This design was run with a modified .lib file in place of the original IHP SG13G2 PDK's. Gate delays, capacitances and power were changed (see the excerpt below), so these are not the results of the original IHP SG13G2. The PDK's .lef, .gds and wire RC files are unchanged.

File: src/rtl/serial_link_pkg.sv
// serial_link_pkg: shared state encoding and word width for the PISO/SIPO serial link
package serial_link_pkg;
  localparam int DEF_WIDTH = 4;
  localparam logic ST_IDLE = 1'b0;
  localparam logic ST_SHIFT = 1'b1;
  typedef enum logic {IDLE = ST_IDLE, SHIFT = ST_SHIFT} state_t;
endpackage

File: src/rtl/sipo_deser_if.sv
// sipo_deser_if: serial input and parallel valid/ready output bundle of the deserializer
interface sipo_deser_if import serial_link_pkg::*; #(parameter int WIDTH = DEF_WIDTH);
  logic sin_valid;
  logic sin;
  logic frame_start;
  logic [WIDTH-1:0] dout;
  logic dout_valid;
  logic dout_ready;
  logic overrun;
  logic clr_ovr;
  modport master(output sin_valid, sin, frame_start, dout_ready, clr_ovr, input dout, dout_valid, overrun);
  modport slave(input sin_valid, sin, frame_start, dout_ready, clr_ovr, output dout, dout_valid, overrun);
endinterface

File: src/rtl/sipo_bit_cnt.sv
// sipo_bit_cnt: frame bit counter with load-1, increment, clear and last-bit flag
module sipo_bit_cnt import serial_link_pkg::*; #(
  parameter int WIDTH = DEF_WIDTH,
  localparam int CW = $clog2(WIDTH)
) (
  input  logic          clk,
  input  logic          rst,
  input  logic          load1,
  input  logic          incr,
  input  logic          clr,
  output logic [CW-1:0] cnt,
  output logic          last
);
  assign last = cnt == CW'(WIDTH - 1);
  always_ff @(posedge clk or posedge rst)
    if (rst) cnt <= '0;
    else if (load1) cnt <= CW'(1);
    else if (clr) cnt <= '0;
    else if (incr) cnt <= cnt + 1'b1;
endmodule

File: src/rtl/sipo_deser.sv
// sipo_deser: framed serial-in/parallel-out deserializer with one-word hold and sticky overrun
module sipo_deser import serial_link_pkg::*; #(
  parameter int WIDTH = DEF_WIDTH,
  parameter bit MSB_FIRST = 1'b1
) (
  input logic        clk,
  input logic        rst,
  sipo_deser_if.slave bus
);
  state_t state, state_n;
  logic load1, incr, done, last;
  logic [WIDTH-1:0] shreg, shreg_n;
  logic [$clog2(WIDTH)-1:0] cnt;
  sipo_bit_cnt #(.WIDTH(WIDTH)) u_cnt (
    .clk(clk), .rst(rst), .load1(load1), .incr(incr), .clr(done), .cnt(cnt), .last(last)
  );
  always_ff @(posedge clk or posedge rst)
    if (rst) state <= IDLE;
    else state <= state_n;
  always_comb begin
    load1 = bus.sin_valid && bus.frame_start;
    incr = bus.sin_valid && !bus.frame_start && state == SHIFT && !last;
    done = bus.sin_valid && !bus.frame_start && state == SHIFT && last;
    state_n = load1 ? SHIFT : done ? IDLE : state;
  end
  // a frame start always restarts from a clean register, so a discarded partial frame leaves no residue
  always_comb
    shreg_n = load1 ? (MSB_FIRST ? {{(WIDTH-1){1'b0}}, bus.sin} : {bus.sin, {(WIDTH-1){1'b0}}})
                    : (MSB_FIRST ? {shreg[WIDTH-2:0], bus.sin} : {bus.sin, shreg[WIDTH-1:1]});
  always_ff @(posedge clk or posedge rst)
    if (rst) shreg <= '0;
    else if (load1 || incr || done) shreg <= shreg_n;
  always_ff @(posedge clk or posedge rst)
    if (rst) begin
      bus.dout <= '0;
      bus.dout_valid <= 1'b0;
      bus.overrun <= 1'b0;
    end else begin
      if (done && (!bus.dout_valid || bus.dout_ready)) begin
        bus.dout <= shreg_n;
        bus.dout_valid <= 1'b1;
      end else if (bus.dout_valid && bus.dout_ready) bus.dout_valid <= 1'b0;
      if (done && bus.dout_valid && !bus.dout_ready) bus.overrun <= 1'b1;
      else if (bus.clr_ovr) bus.overrun <= 1'b0;
    end
endmodule
File: src/flat_wrapper.sv
// flat-port wrapper written by rule: the top's interface ports become plain ports
module sipo_deser_flat import serial_link_pkg::*;
#(
  parameter int WIDTH = DEF_WIDTH,
  parameter bit MSB_FIRST = 1'b1
)
  (clk, rst, bus_sin_valid, bus_sin, bus_frame_start, bus_dout_ready, bus_clr_ovr, bus_dout, bus_dout_valid, bus_overrun);
  sipo_deser_if #(.WIDTH(WIDTH)) bus_i ();
  input logic clk;
  input logic rst;
  input wire logic [$bits(bus_i.sin_valid)-1:0] bus_sin_valid;
  input wire logic [$bits(bus_i.sin)-1:0] bus_sin;
  input wire logic [$bits(bus_i.frame_start)-1:0] bus_frame_start;
  input wire logic [$bits(bus_i.dout_ready)-1:0] bus_dout_ready;
  input wire logic [$bits(bus_i.clr_ovr)-1:0] bus_clr_ovr;
  output wire logic [$bits(bus_i.dout)-1:0] bus_dout;
  output wire logic [$bits(bus_i.dout_valid)-1:0] bus_dout_valid;
  output wire logic [$bits(bus_i.overrun)-1:0] bus_overrun;
  assign bus_i.sin_valid = bus_sin_valid;
  assign bus_i.sin = bus_sin;
  assign bus_i.frame_start = bus_frame_start;
  assign bus_i.dout_ready = bus_dout_ready;
  assign bus_i.clr_ovr = bus_clr_ovr;
  assign bus_dout = bus_i.dout;
  assign bus_dout_valid = bus_i.dout_valid;
  assign bus_overrun = bus_i.overrun;
  sipo_deser #(.WIDTH(WIDTH), .MSB_FIRST(MSB_FIRST)) u_core (.clk(clk), .rst(rst), .bus(bus_i));
endmodule
File: config.mk
export PLATFORM = ihp-sg13g2
export DESIGN_NAME = sipo_deser_flat
export DESIGN_NICKNAME = d
export VERILOG_FILES = /design/src/rtl/serial_link_pkg.sv /design/src/rtl/sipo_deser_if.sv /design/src/rtl/sipo_bit_cnt.sv /design/src/rtl/sipo_deser.sv /design/src/flat_wrapper.sv
export SDC_FILE = /design/constraint.sdc
export NUM_CORES = 1
export LEC_CHECK = 0
export ABC_CLOCK_PERIOD_IN_PS = 1000
export BUFFER_PORTS_ARGS = -buffer_cell sg13g2_buf_1
export CORE_AREA = 22 22 85 88
export DETAILED_ROUTE_END_ITERATION = 6
export DIE_AREA = 0 0 107 110
export LIB_FILES = /design/modified/sg13g2_stdcell_typ_1p20V_25C.lib
export PLACE_DENSITY_LB_ADDON = 0.25
export SLEW_MARGIN = 0
export SYNTH_ARGS = -nofsm -noshare
export SYNTH_HDL_FRONTEND = slang
export SYNTH_SLANG_ARGS = --single-unit
export TNS_END_PERCENT = 5
File: constraint.sdc
create_clock -name clk -period 1 [get_ports clk]
set_input_delay 0.2 -clock clk [delete_from_list [all_inputs] [get_ports clk]]
set_output_delay 0.2 -clock clk [all_outputs]
set_load 0.02 [all_outputs]
File: ihp-sg13g2_excerpts/config.mk
# From ihp-sg13g2/config.mk (excerpt)
# The design's config.mk overrides what is set with ?=.
export DONT_USE_CELLS += \
sg13g2_lgcp_1 \
sg13g2_sighold \
sg13g2_slgcp_1 \
sg13g2_dfrbp_2
export IO_PLACER_V ?= Metal2
export IO_PLACER_H ?= Metal3
export CORE_MARGIN ?= 17.5
export PLACE_DENSITY ?= 0.65
export MIN_ROUTING_LAYER    ?= Metal2
export MAX_ROUTING_LAYER    ?= Metal5
File: ihp-sg13g2_excerpts/tech.lef
# From ihp-sg13g2/lef/sg13g2_tech.lef (excerpt)
LAYER Metal1
  TYPE ROUTING ;
  DIRECTION HORIZONTAL ;
  PITCH 0.42 ;
  WIDTH 0.16 ;
END Metal1
LAYER Metal2
  TYPE ROUTING ;
  DIRECTION VERTICAL ;
  PITCH 0.48 ;
  WIDTH 0.20 ;
END Metal2
LAYER Metal3
  TYPE ROUTING ;
  DIRECTION HORIZONTAL ;
  PITCH 0.42 ;
  WIDTH 0.20 ;
END Metal3
LAYER Metal4
  TYPE ROUTING ;
  DIRECTION VERTICAL ;
  PITCH 0.48 ;
  WIDTH 0.20 ;
END Metal4
LAYER Metal5
  TYPE ROUTING ;
  DIRECTION HORIZONTAL ;
  PITCH 0.42 ;
  WIDTH 0.20 ;
END Metal5
# From ihp-sg13g2/lef/sg13g2_stdcell.lef (excerpt)
SITE CoreSite
  CLASS CORE ;
  SIZE 0.48 BY 3.78 ;
END CoreSite
File: ihp-sg13g2_excerpts/setRC.tcl
# From ihp-sg13g2/setRC.tcl (excerpt)
# kohm/um and pF/um, for estimates until the routed wires are extracted.
set_layer_rc -layer Metal2 -resistance 2.53519E-03 -capacitance 1.69121E-04
set_layer_rc -layer Metal3 -resistance 1.54329E-03 -capacitance 1.82832E-04
set_layer_rc -layer Metal4 -resistance 6.31424E-04 -capacitance 1.66454E-04
set_layer_rc -layer Metal5 -resistance 6.84051E-04 -capacitance 8.57431E-05
set_wire_rc -signal -resistance 2.07259E-03 -capacitance 1.73072E-04
set_wire_rc -clock -resistance 2.48603E-03 -capacitance 1.44812E-04
File: ihp-sg13g2_excerpts/modified/cells.lib
/* modified .lib: these are not the original PDK's values */
/* An excerpt, not the whole library; the values are the modified ones that the flow read. Cells:
   for some kinds of gate, the type with the most instances after synthesis of run 1. Some cells of
   the worst setup path after synthesis of run 1 are included. Delay tables are given for some arcs
   of that path, cut to the rows and columns near its slews and loads. Of an arc's conditions, only
   those that set its delay on the path are kept. Further tables are examples, with their first few
   index points only. Other cells, attributes and tables are omitted. */
/* /design/modified/sg13g2_stdcell_typ_1p20V_25C.lib (modified) */
library (sg13g2_stdcell_typ_1p20V_25C) {
  delay_model : table_lookup;
  capacitive_load_unit (1,pf);
  leakage_power_unit : "1pW";
  time_unit : "1ns";
  voltage_unit : "1V";
  nom_voltage : 1.2;
  power_lut_template (POWER_7x7ds1) {
    variable_1 : input_transition_time;
    variable_2 : total_output_net_capacitance;
  }
  lu_table_template (TIMING_DELAY_7x7ds1) {
    variable_1 : input_net_transition;
    variable_2 : total_output_net_capacitance;
  }
  power_lut_template (passive_POWER_7x1ds1) {
    variable_1 : input_transition_time;
  }
  cell (sg13g2_a21o_1) {
    area : 12.7008;
    cell_leakage_power : 71.2332;
    pin (X) {
      direction : "output";
      function : "((A1*A2)+B1)";
      max_capacitance : 0.3;
      timing () {
        related_pin : "A1";
        timing_sense : positive_unate;
        timing_type : combinational;
        cell_rise (TIMING_DELAY_7x7ds1) {
          index_1 ("0.0186, 0.0966");
          index_2 ("0.001, 0.0234");
          values ( \
            "0.0573458, 0.107537", \
            "0.0828165, 0.133096" \
          );
        }
      }
    }
    pin (A1) {
      direction : "input";
      capacitance : 0.00345133;
    }
    pin (A2) {
      direction : "input";
      capacitance : 0.00356532;
    }
    pin (B1) {
      direction : "input";
      capacitance : 0.00334217;
    }
  }
  cell (sg13g2_and2_1) {
    area : 9.072;
    cell_leakage_power : 61.9245;
    pin (X) {
      direction : "output";
      function : "(A*B)";
      max_capacitance : 0.3;
      timing () {
        related_pin : "A";
        timing_sense : positive_unate;
        timing_type : combinational;
        cell_rise (TIMING_DELAY_7x7ds1) {
          index_1 ("0.0186, 0.0966");
          index_2 ("0.001, 0.0234");
          values ( \
            "0.0636456, 0.129679", \
            "0.0945477, 0.161515" \
          );
        }
      }
    }
    pin (A) {
      direction : "input";
      capacitance : 0.00251713;
    }
    pin (B) {
      direction : "input";
      capacitance : 0.00251076;
    }
  }
  cell (sg13g2_buf_16) {
    area : 45.36;
    cell_leakage_power : 997.481;
    pin (X) {
      direction : "output";
      function : "A";
      max_capacitance : 4.8;
      timing () {
        related_pin : "A";
        timing_sense : positive_unate;
        timing_type : combinational;
        cell_rise (TIMING_DELAY_7x7ds1) {
          index_1 ("0.0186, 0.0966");
          index_2 ("0.001, 0.3744");
          values ( \
            "0.0374996, 0.0870611", \
            "0.0627187, 0.11308" \
          );
        }
      }
      internal_power () {
        related_pin : "A";
        rise_power (POWER_7x7ds1) {
          index_1 ("0.0186, 0.0966");
          index_2 ("0.001, 0.3744");
          values ( \
            "0.102546, 0.114117", \
            "0.100934, 0.108965" \
          );
        }
      }
    }
    pin (A) {
      direction : "input";
      capacitance : 0.0141514;
    }
  }
  cell (sg13g2_dfrbpq_1) {
    area : 48.9888;
    cell_leakage_power : 239.943;
    pin (Q) {
      direction : "output";
      function : "IQ";
      max_capacitance : 0.3;
      timing () {
        related_pin : "CLK";
        timing_sense : non_unate;
        timing_type : rising_edge;
        cell_rise (TIMING_DELAY_7x7ds1) {
          index_1 ("0.0186, 0.0966, 0.174");
          index_2 ("0.001, 0.0234, 0.039");
          values ( \
            "0.0859716, 0.121856, 0.14568", \
            "0.106636, 0.142836, 0.166724", \
            "0.120754, 0.156888, 0.180769" \
          );
        }
      }
    }
    pin (CLK) {
      direction : "input";
      capacitance : 0.0026312;
      internal_power () {
        rise_power (passive_POWER_7x1ds1) {
          index_1 ("0.0186, 0.0966, 0.174");
          values ( \
            "0.0145818, 0.0140719, 0.0141067" \
          );
        }
      }
    }
    pin (D) {
      direction : "input";
      capacitance : 0.00134864;
    }
    pin (RESET_B) {
      direction : "input";
      capacitance : 0.00483233;
    }
    ff (IQ,IQN) {
      clear : "RESET_B'";
      clocked_on : "CLK";
      next_state : "D";
    }
  }
  cell (sg13g2_inv_1) {
    area : 5.4432;
    cell_leakage_power : 52.2927;
    pin (Y) {
      direction : "output";
      function : "!(A)";
      max_capacitance : 0.3;
      timing () {
        related_pin : "A";
        timing_sense : negative_unate;
        timing_type : combinational;
        cell_rise (TIMING_DELAY_7x7ds1) {
          index_1 ("0.0186, 0.0966");
          index_2 ("0.001, 0.0234");
          values ( \
            "0.0154235, 0.0636727", \
            "0.0298751, 0.0955342" \
          );
        }
      }
    }
    pin (A) {
      direction : "input";
      capacitance : 0.00298215;
    }
  }
  cell (sg13g2_mux2_1) {
    area : 18.144;
    cell_leakage_power : 226.632;
    pin (X) {
      direction : "output";
      function : "(!S*A0)+(S*A1)";
      max_capacitance : 0.3;
      timing () {
        related_pin : "S";
        timing_sense : negative_unate;
        timing_type : combinational;
        when : "(A0 * !A1)";
        cell_fall (TIMING_DELAY_7x7ds1) {
          index_1 ("0.0966, 0.174");
          index_2 ("0.001, 0.0234, 0.039");
          values ( \
            "0.166832, 0.230857, 0.266019", \
            "0.187468, 0.251378, 0.286684" \
          );
        }
      }
      internal_power () {
        related_pin : "S";
        rise_power (POWER_7x7ds1) {
          index_1 ("0.0186, 0.0966, 0.174");
          index_2 ("0.001, 0.0234");
          values ( \
            "0.014069, 0.0146589", \
            "0.0139274, 0.0144874", \
            "0.0138791, 0.0143293" \
          );
        }
      }
    }
    pin (A0) {
      direction : "input";
      capacitance : 0.00247469;
    }
    pin (A1) {
      direction : "input";
      capacitance : 0.0025673;
    }
    pin (S) {
      direction : "input";
      capacitance : 0.00449478;
    }
  }
  cell (sg13g2_nand2_1) {
    area : 7.2576;
    cell_leakage_power : 46.31;
    pin (Y) {
      direction : "output";
      function : "!(A*B)";
      max_capacitance : 0.3;
    }
    pin (A) {
      direction : "input";
      capacitance : 0.00354969;
    }
    pin (B) {
      direction : "input";
      capacitance : 0.00366309;
    }
  }
  cell (sg13g2_nand3b_1) {
    area : 12.7008;
    pin (Y) {
      direction : "output";
      function : "!(!A_N*B*C)";
      max_capacitance : 0.3;
      timing () {
        related_pin : "B";
        timing_sense : negative_unate;
        timing_type : combinational;
        cell_fall (TIMING_DELAY_7x7ds1) {
          index_1 ("0.0186, 0.0966");
          index_2 ("0.001, 0.0234");
          values ( \
            "0.0489214, 0.167405", \
            "0.0704943, 0.196567" \
          );
        }
      }
    }
    pin (A_N) {
      direction : "input";
      capacitance : 0.00273375;
    }
    pin (B) {
      direction : "input";
      capacitance : 0.0036569;
    }
    pin (C) {
      direction : "input";
      capacitance : 0.0036775;
    }
  }
  cell (sg13g2_nor2b_1) {
    area : 9.072;
    cell_leakage_power : 101.601;
    pin (Y) {
      direction : "output";
      function : "!(A+!B_N)";
      max_capacitance : 0.3;
    }
    pin (A) {
      direction : "input";
      capacitance : 0.00353741;
    }
    pin (B_N) {
      direction : "input";
      capacitance : 0.00274178;
    }
  }
  cell (sg13g2_nor4_2) {
    area : 21.7728;
    pin (Y) {
      direction : "output";
      function : "!(A+B+C+D)";
      max_capacitance : 0.6;
      timing () {
        related_pin : "D";
        timing_sense : negative_unate;
        timing_type : combinational;
        cell_rise (TIMING_DELAY_7x7ds1) {
          index_1 ("0.0186, 0.0966, 0.174, 0.3294");
          index_2 ("0.001, 0.0468");
          values ( \
            "0.0410955, 0.224343", \
            "0.0571146, 0.24125", \
            "0.0689106, 0.259272", \
            "0.0854099, 0.297257" \
          );
        }
      }
    }
    pin (A) {
      direction : "input";
      capacitance : 0.00696824;
    }
    pin (B) {
      direction : "input";
      capacitance : 0.00691776;
    }
    pin (C) {
      direction : "input";
      capacitance : 0.00686319;
    }
    pin (D) {
      direction : "input";
      capacitance : 0.0066961;
    }
  }
  cell (sg13g2_o21ai_1) {
    area : 9.072;
    cell_leakage_power : 62.0536;
    pin (Y) {
      direction : "output";
      function : "!((A1+A2)*B1)";
      max_capacitance : 0.3;
      timing () {
        related_pin : "A1";
        timing_sense : negative_unate;
        timing_type : combinational;
        cell_rise (TIMING_DELAY_7x7ds1) {
          index_1 ("0.0186, 0.0966");
          index_2 ("0.001, 0.0234");
          values ( \
            "0.0401049, 0.134176", \
            "0.057209, 0.153619" \
          );
        }
      }
    }
    pin (A1) {
      direction : "input";
      capacitance : 0.00418072;
    }
    pin (A2) {
      direction : "input";
      capacitance : 0.00414234;
    }
    pin (B1) {
      direction : "input";
      capacitance : 0.00397994;
    }
  }
  cell (sg13g2_or2_1) {
    area : 9.072;
    cell_leakage_power : 56.2985;
    pin (X) {
      direction : "output";
      function : "(A+B)";
      max_capacitance : 0.3;
      timing () {
        related_pin : "A";
        timing_sense : positive_unate;
        timing_type : combinational;
        cell_rise (TIMING_DELAY_7x7ds1) {
          index_1 ("0.0186, 0.0966, 0.174");
          index_2 ("0.001, 0.0234, 0.039");
          values ( \
            "0.035511, 0.0770748, 0.104438", \
            "0.0589242, 0.100818, 0.128214", \
            "0.0740231, 0.116464, 0.143835" \
          );
        }
      }
    }
    pin (A) {
      direction : "input";
      capacitance : 0.00241938;
    }
    pin (B) {
      direction : "input";
      capacitance : 0.00225118;
    }
  }
}
# results with the modified .lib
## Word level (Yosys, flattened, before mapping)

Cells that the tools add are included.

- Memories: 0
- Bits of input ports: 7
- Logic and storage cells: 38
- Bits in read-only memories: 0
- RAM bits: 0
- Output and inout bits: 6
- Register bits after elaboration: 12
- Bits in latches: 0

- Add/subtract/negate cells: 1
- Eq/ne operators: 1
- Divide/modulo/power cells: 0
- Bitwise gates (word level): 0
- Reduce and logical (&&, ||, !) cells: 20
- $lt $le $gt $ge: 0
- Mux-type cells: 10
- Shift-type cells: 0
- Multipliers: 0

Operator list:

| kind | number |
|---|---|
| logical AND 1 bit | 9 |
| 2-to-1 mux 1 bit | 6 |
| 2-to-1 mux 2 bit | 3 |
| nonzero test 2 bit | 3 |
| zero test 1 bit | 4 |
| 2-to-1 mux 4 bit | 1 |
| logical OR 1 bit | 3 |
| nonzero test 3 bit | 1 |
| adder 2 x 1 -> 2 bit, second input constant | 1 |
| equality test 2 bit, second input constant | 1 |

## Logic depth before layout (Yosys ltp)

Gate-level depths: netlist of run 1.

- Depth after elaboration: 7
- Gate-level depth with buffers: 4

## Cells and area by module

From an unflattened synthesis of run 1, not the netlist that was laid out.

- Cells, all modules: 50
- Area, all modules: 968.9 sq um

By module, submodules not included:

| module | area an instance (sq um) | times used | seq. area each (sq um) | cells each |
|---|---|---|---|---|
| sipo_deser | 792.9 | 1 | 489.9 | 40 |
| sipo_bit_cnt | 176.0 | 1 | 98.0 | 10 |

## Worst setup path before layout of run 1

OpenSTA, ideal clock, no wires.

- Path kind: input to register
- From: input bus_sin_valid
- To: register, netlist name u_core.bus.dout[0]
- Data arrival time: 0.684 ns
- Data required time: 0.933 ns
- Setup time: 0.067 ns
- Stages: 4
- Path slack: 0.249 ns
- Path buffers: 1
- Path through: buf_16 nand3b_1 nor4_2 mux2_1

- Cells in the longest elaborated chain, start to end: 4

RTL lines:

| element | RTL line | RTL |
|---|---|---|
| start, declared | flat_wrapper.sv:11 | `input wire logic [$bits(bus_i.sin_valid)-1:0] bus_sin_valid;` |
| logical AND 1 bit (3 in a row) | sipo_deser.sv:23 | `done = bus.sin_valid && !bus.frame_start && state == SHIFT && last;` |
| logical AND 1 bit | sipo_deser.sv:39 | `if (done && (!bus.dout_valid \|\| bus.dout_ready)) begin` |

No other way between the ends.
A chain may end at the register's enable or synchronous reset.

## Worst setup path after layout of run 1

- From: input bus_sin_valid
- To: register, netlist name u_core.bus.dout[0]

- Cells in the longest elaborated chain, start to end: 4

RTL lines:

| element | RTL line |
|---|---|
| logical AND 1 bit (3 in a row) | sipo_deser.sv:23 |
| logical AND 1 bit | sipo_deser.sv:39 |

No other way between the ends.

## The excerpt's cells in the synthesized netlist of run 1

Instances and area:

| cell type | number | area (sq um) |
|---|---|---|
| dfrbpq_1 | 12 | 587.9 |
| inv_1 | 6 | 32.7 |
| mux2_1 | 5 | 90.7 |
| and2_1 | 4 | 36.3 |
| a21o_1 | 3 | 38.1 |
| o21ai_1 | 3 | 27.2 |
| nor2b_1 | 2 | 18.1 |
| nand2_1 | 2 | 14.5 |
| buf_16 | 1 | 45.4 |
| nor4_2 | 1 | 21.8 |
| nand3b_1 | 1 | 12.7 |
| or2_1 | 1 | 9.1 |
| other types (6) | 8 | 74.3 |
| all cells | 49 | 1008.7 |

## Worst setup path after synthesis of run 1, arc by arc

OpenSTA, ideal clock, no wires.

- Path kind: input to register
- Input arrival: 0.2000 ns

Arcs:

| cell type | timing arc | edges | input transition (ns) | fanout | output load (pF) | arc delay (ns) |
|---|---|---|---|---|---|---|
| buf_16 | A to X | rise to rise | 0.0000 | 8 | 0.0297 | 0.0353 |
| nand3b_1 | B to Y | rise to fall | 0.0138 | 4 | 0.0172 | 0.1331 |
| nor4_2 | D to Y | fall to rise | 0.1449 | 4 | 0.0181 | 0.1348 |
| mux2_1 | S to X | rise to fall | 0.1459 | 1 | 0.0014 | 0.1810 |

- Data arrival time: 0.6843 ns
- Data required time: 0.9333 ns
- Path slack: 0.2490 ns

# results with the modified .lib
==> impl_metrics.yaml, run 1 <==
route:
  wl_per_cell_um: 24.8
  totalWireLength_um: 1610
  viasPerCell: 5.54
  dr.first_iter.drc_count: 22
  firstDrtPassIters: 2
  drcViolationCount: 0
  ant_nets: 0
  vias: 360
timing:
  slew_headroom: 0.934
  slew_viol_final: 0
  hold_violations: 0
  setup_viol: 0
  finalCritPeriodShare: 0.724
  max_freq_ghz: 1.38
  drv_fanout: 0
  holdWs_ns: 0.180
  tightest_slew_ns: 0.165
  fin_crit_ns: 0.724
  finClkSkew_ns: 0.000318
  worst_slack_ns: 0.276
  rsz0062_at_grt: "no"
  tns_ns: 0
setup_path:
  crit_fanout: 8
  r2r_slack_ns: 0.34
  cp-startpoint: "bus_sin_valid"
  timing.rr.start: "u_core.state$_DFFE_PP0P_"
  startpoint_type: "input port"
  crit_required_ns: 1.04
  end_kind: "register"
  worstPathArrival_ns: 0.77
  crit_type: "input port to register"
cells_and_area:
  nNetsFinal: 74
  syn_to_final_growth_pct: 8.27
  nFillCells: 290
  drive_above_1_share: 0.0615
  antenna_cells: 0
cts:
  ctsRootBufferMaster: "buf_2"
  cts_buffers: 3
  ctsHoldBuffers: 0
  cts_setup_buffers: 0
  cts_max_level: 1
  tritoncts: "done"
  post_cts_resized: 0
  cts_buffer_depth: 2
  clk-insertion-delay-late_ns: 0.11
  clk_pin_slew_ns: 0.04
  clock-sinks: 12
yosys:
  syn_avg_cell_area_um2: 20.6
  synthCells: 49
  netlist_area_um2: 1010
  synth_flop_cell: "dfrbpq_1"
  ys_ff_latch: 12
  synth_top_cells_by_count: "dfrbpq_1, inv_1, mux2_1, and2_1"
  synth_top_area_frac: 0.583
  synthDistinctLibCells: 18
  yosysSeqAreaShare: 0.583
  synth_area_leader_cell: "dfrbpq_1"
  synth_most_common_cell: "dfrbpq_1"
  syn_nets: 56
  synth_area_leaders: "dfrbpq_1, mux2_1, buf_16"
  ys_warn_count: 1
floorplanning:
  io_pins: 13
  die_w_um: 107
  dieArea_um2: 11800
  fp.coreArea_um2: 4040
  die_h_um: 110
  initial_core_util: 0.250
  tap_cells: 0
  rows: 17
place:
  dpl.hpwl_um: 1300
  port_buffers: 12
  dp_slack_ns: 0.161
  gp_congestion: 0.475
status:
  status: "finished clean"
global_route:
  grt_usage: 0.0220
  grt_pass1_vias: 409
  grt_pass1_wl_um: 2690
  antenna_found_initial: 0
  grt_max_degree: 9
  grt.overflow.total: 0
hold_path:
  worstHoldPathType: "register to register"
  hp-start: "u_core.shreg[2]$_DFFE_PP0P_"
power_and_ir_drop:
  p_leak_nw: 173
  power_per_cell_area_nw_per_um2: 1560
  fin_total_pwr_mw: 1.70
  ir_drop_uv: 11100
job:
  cap_viol_max_count: 0
## cell type report
class	count	area, um^2	area share
Clock buffer	3	27.2	0.0249
Timing Repair Buffer	14	102	0.0930
Inverter	6	32.7	0.0299
Multi-Input combinational cell	30	343	0.314
Sequential cell	12	588	0.538
## worst max-delay path: stages
cell	delay, ns
buf_1	0.10
nand3b_1	0.13
nor4_2	0.15
mux2_1	0.19
## power breakdown
group	internal [mW]	total (mW)	switching (mW)
clock network	0.0843	0.176	0.0914
logic	0.185	0.338	0.153
registers	1.12	1.19	0.0633
## placed cells by master (no fill, tap or decap), drive strengths merged
cell type,n
or2,1
nor2b,2
buf,17
inv,6
o21ai,3
mux2,5
nand2,2
dfrbpq,12
a21oi,2
nor2,1
nand3,1
and2,4
nor4,1
a21o,3
nand2b,1
a22oi,2
nor3,1
nand3b,1
## path summary, 6_finish.rpt
path	depth (start not counted)	endpoint
min	2	u_core.shreg[2]$_DFFE_PP0P_
min in group asynchronous	2	u_core.bus.dout_valid$_DFFE_PP0P_
max in group asynchronous	3	u_core.bus.dout[3]$_DFFE_PP0P_
min reg2reg	2	u_core.shreg[2]$_DFFE_PP0P_
max	4	u_core.bus.dout[0]$_DFFE_PP0P_
max reg2reg	3	u_core.bus.dout[0]$_DFFE_PP0P_
## state kept, by name, summed over array words and instances, names as in the netlist
| register | count |
|---|---|
| u_core.u_cnt.cnt | 2 |
| u_core.bus.dout | 4 |
| u_core.bus.overrun | 1 |
| u_core.bus.dout_valid | 1 |
| u_core.shreg | 3 |
| u_core.state | 1 |
## layer usage
metal | global-route usage | vias to the layer above | wire length (um)
Metal1 | - | 208 | -
Metal2 | 0.0564 | 152 | 851
Metal3 | 0.0341 | 0 | 757
Metal4 | 0 | 0 | 0
Metal5 | 0 | - | 0
## through the flow
stage / cells / area (um^2) / utilization
after floorplan: 49 / 1010 / -
after global placement: 62 / 1070 / 0.264
after detailed placement: 62 / 1070 / 0.264
after CTS: 65 / 1090 / 0.270
after global routing: 65 / 1090 / 0.270
final: 65 / 1090 / 0.270
## cell families (layout without fill, tap and decap cells)
kind of cell | count (synthesis) | in the layout | synth area share
AO/OA/AOI/OAI | 10 | 10 | 0.104
AND/OR/NAND/NOR | 15 | 15 | 0.146
buffers and inverters | 7 | 23 | 0.0773
flip-flops | 12 | 12 | 0.583
multiplexers | 5 | 5 | 0.0899
Note: power is estimated with default switching activity, not from simulation.
==> inputs of run 2 (changes only) <==
Settings changed: ABC_CLOCK_PERIOD_IN_PS 1000 to 800.
Clock period 1 ns to 0.8 ns, I/O delays scaled along.
# results with the modified .lib
==> run 2 against run 1 <==
  * Hold slack got worse by 0.0066 ns
  * Global-route usage decreased by 0.13 points
  * Non-clock buffer count increased by 2
  * Clock power increased by 19%
  * Highest routed layer unchanged
==> impl_metrics.yaml, run 2 (synthesis gave the netlist of run 1 again) <==
status:
  status: "finished clean"
timing:
  slew_headroom: 0.933
  worst_slack_ns: 0.145
  setup_viol: 0
  finalCritPeriodShare: 0.818
  drv_fanout: 0
  tightest_slew_ns: 0.169
  hold_violations: 0
  tns_ns: 0
  rsz0062_at_grt: "no"
  slew_viol_final: 0
  fin_crit_ns: 0.655
  finClkSkew_ns: 0.00114
  max_freq_ghz: 1.53
route:
  metal3_wirelength_um: 706
  drcViolationCount: 0
  dr.first_iter.drc_count: 37
  wl_metal2_um: 750
  vias: 356
  top_layer_used: "Metal3"
  wl_per_cell_um: 21.7
  totalWireLength_um: 1460
  firstDrtPassIters: 3
  viasPerCell: 5.31
  ant_nets: 0
  wl_metal4_um: 0
cells_and_area:
  layout_common_cells: "buf_1, dfrbpq_1, inv_1"
  largestRegisters: "u_core.bus.dout (4), u_core.shreg (3), u_core.u_cnt.cnt (2)"
  multi_input_area_um2: 343
  antenna_cells: 0
  ff_latch_area_um2: 588
  layout_commonest_cell: "buf_1"
  top_register: "u_core.bus.dout"
  largest_reg_flops: 4
  syn_to_final_growth_pct: 9.89
  nFillCells: 285
  drive_above_1_share: 0.0746
  nNetsFinal: 76
floorplanning:
  tap_cells: 0
  dieArea_um2: 11800
  rows: 17
  io_pins: 13
  fp.coreArea_um2: 4040
  die_w_um: 107
  initial_core_util: 0.250
  die_h_um: 110
cts:
  cts_buffer_depth: 2
  post_cts_resized: 0
  cts_max_level: 1
  tritoncts: "done"
  clk_pin_slew_ns: 0.04
  clock-sinks: 12
  cts_setup_buffers: 0
  cts_buffers: 3
  ctsHoldBuffers: 0
  ctsRootBufferMaster: "buf_2"
  clk-insertion-delay-late_ns: 0.10
job:
  cap_viol_max_count: 0
setup_path:
  crit_type: "register to register"
  worstPathArrival_ns: 0.69
  startpoint_type: "register"
  end_kind: "register"
  crit_fanout: 6
  crit_required_ns: 0.84
global_route:
  grt_max_degree: 8
  grt.overflow.total: 0
  antenna_found_initial: 0
  grt_usage: 0.0208
  grt_pass1_wl_um: 2450
  grt_pass1_vias: 382
power_and_ir_drop:
  p_leak_nw: 173
  ir_drop_uv: 7950
  power_per_cell_area_nw_per_um2: 1900
place:
  dpl.hpwl_um: 1250
  gp_congestion: 0.476
  port_buffers: 12
  dp_slack_ns: 0.0550
hold_path:
  worstHoldPathType: "input port to register"
==> run 2: worst max-delay path, stage by stage, from the launching register on <==
cell      delay, ns
dfrbpq_1       0.13
nand3b_1       0.12
nor4_2         0.15
mux2_1         0.19
==> run 2: area by class of cell <==
cell class,instances,share of cell area
flip-flops and latches,12,0.530
multi-input cells,30,0.309
repair buffers,16,0.106
inverters,6,0.0295
clock buffers,3,0.0245
==> run 2: path summary, 6_finish.rpt <==
kind | start | endpoint | slack (ns) | depth (start not counted)
min reg2reg | u_core.shreg[1]$_DFFE_PP0P_ | u_core.shreg[1]$_DFFE_PP0P_ | 0.17 | 2
max in group asynchronous | rst | u_core.shreg[2]$_DFFE_PP0P_ | 0.43 | 3
min | bus_clr_ovr | u_core.bus.overrun$_DFFE_PP0P_ | 0.17 | 3
min in group asynchronous | rst | u_core.u_cnt.cnt[0]$_DFFE_PP0P_ | 0.26 | 2
max | u_core.state$_DFFE_PP0P_ | u_core.bus.dout[0]$_DFFE_PP0P_ | 0.15 | 3
max reg2reg | u_core.state$_DFFE_PP0P_ | u_core.bus.dout[0]$_DFFE_PP0P_ | 0.15 | 3
==> run 2: power by group <==
part           total (mW)  switching (mW)  internal, mW
Combinational       0.421           0.187         0.234
Sequential           1.48          0.0732          1.41
Clock               0.209           0.104         0.105
Total                2.11           0.364          1.74
==> run 2: routing by layer <==
layer   global-route usage  vias up
Metal1                   -      210
Metal2              0.0478      146
Metal3              0.0363        0
Metal4                   0        0
Metal5                   0        -
==> run 2: per-stage QoR <==
stage | power (mW) | std cells | hold slack (ns) | area [um^2] | util
finish | 2.11 | 67 | 0.174 | 1110 | 0.274
floorplan | 1.81 | 49 | 0.158 | 1010 | -
CTS | 2.13 | 67 | 0.171 | 1110 | 0.274
global route | 2.20 | 67 | 0.166 | 1110 | 0.274
detailed placement | 1.93 | 64 | 0.172 | 1080 | 0.268
global placement | 1.93 | 64 | 0.170 | 1080 | 0.268
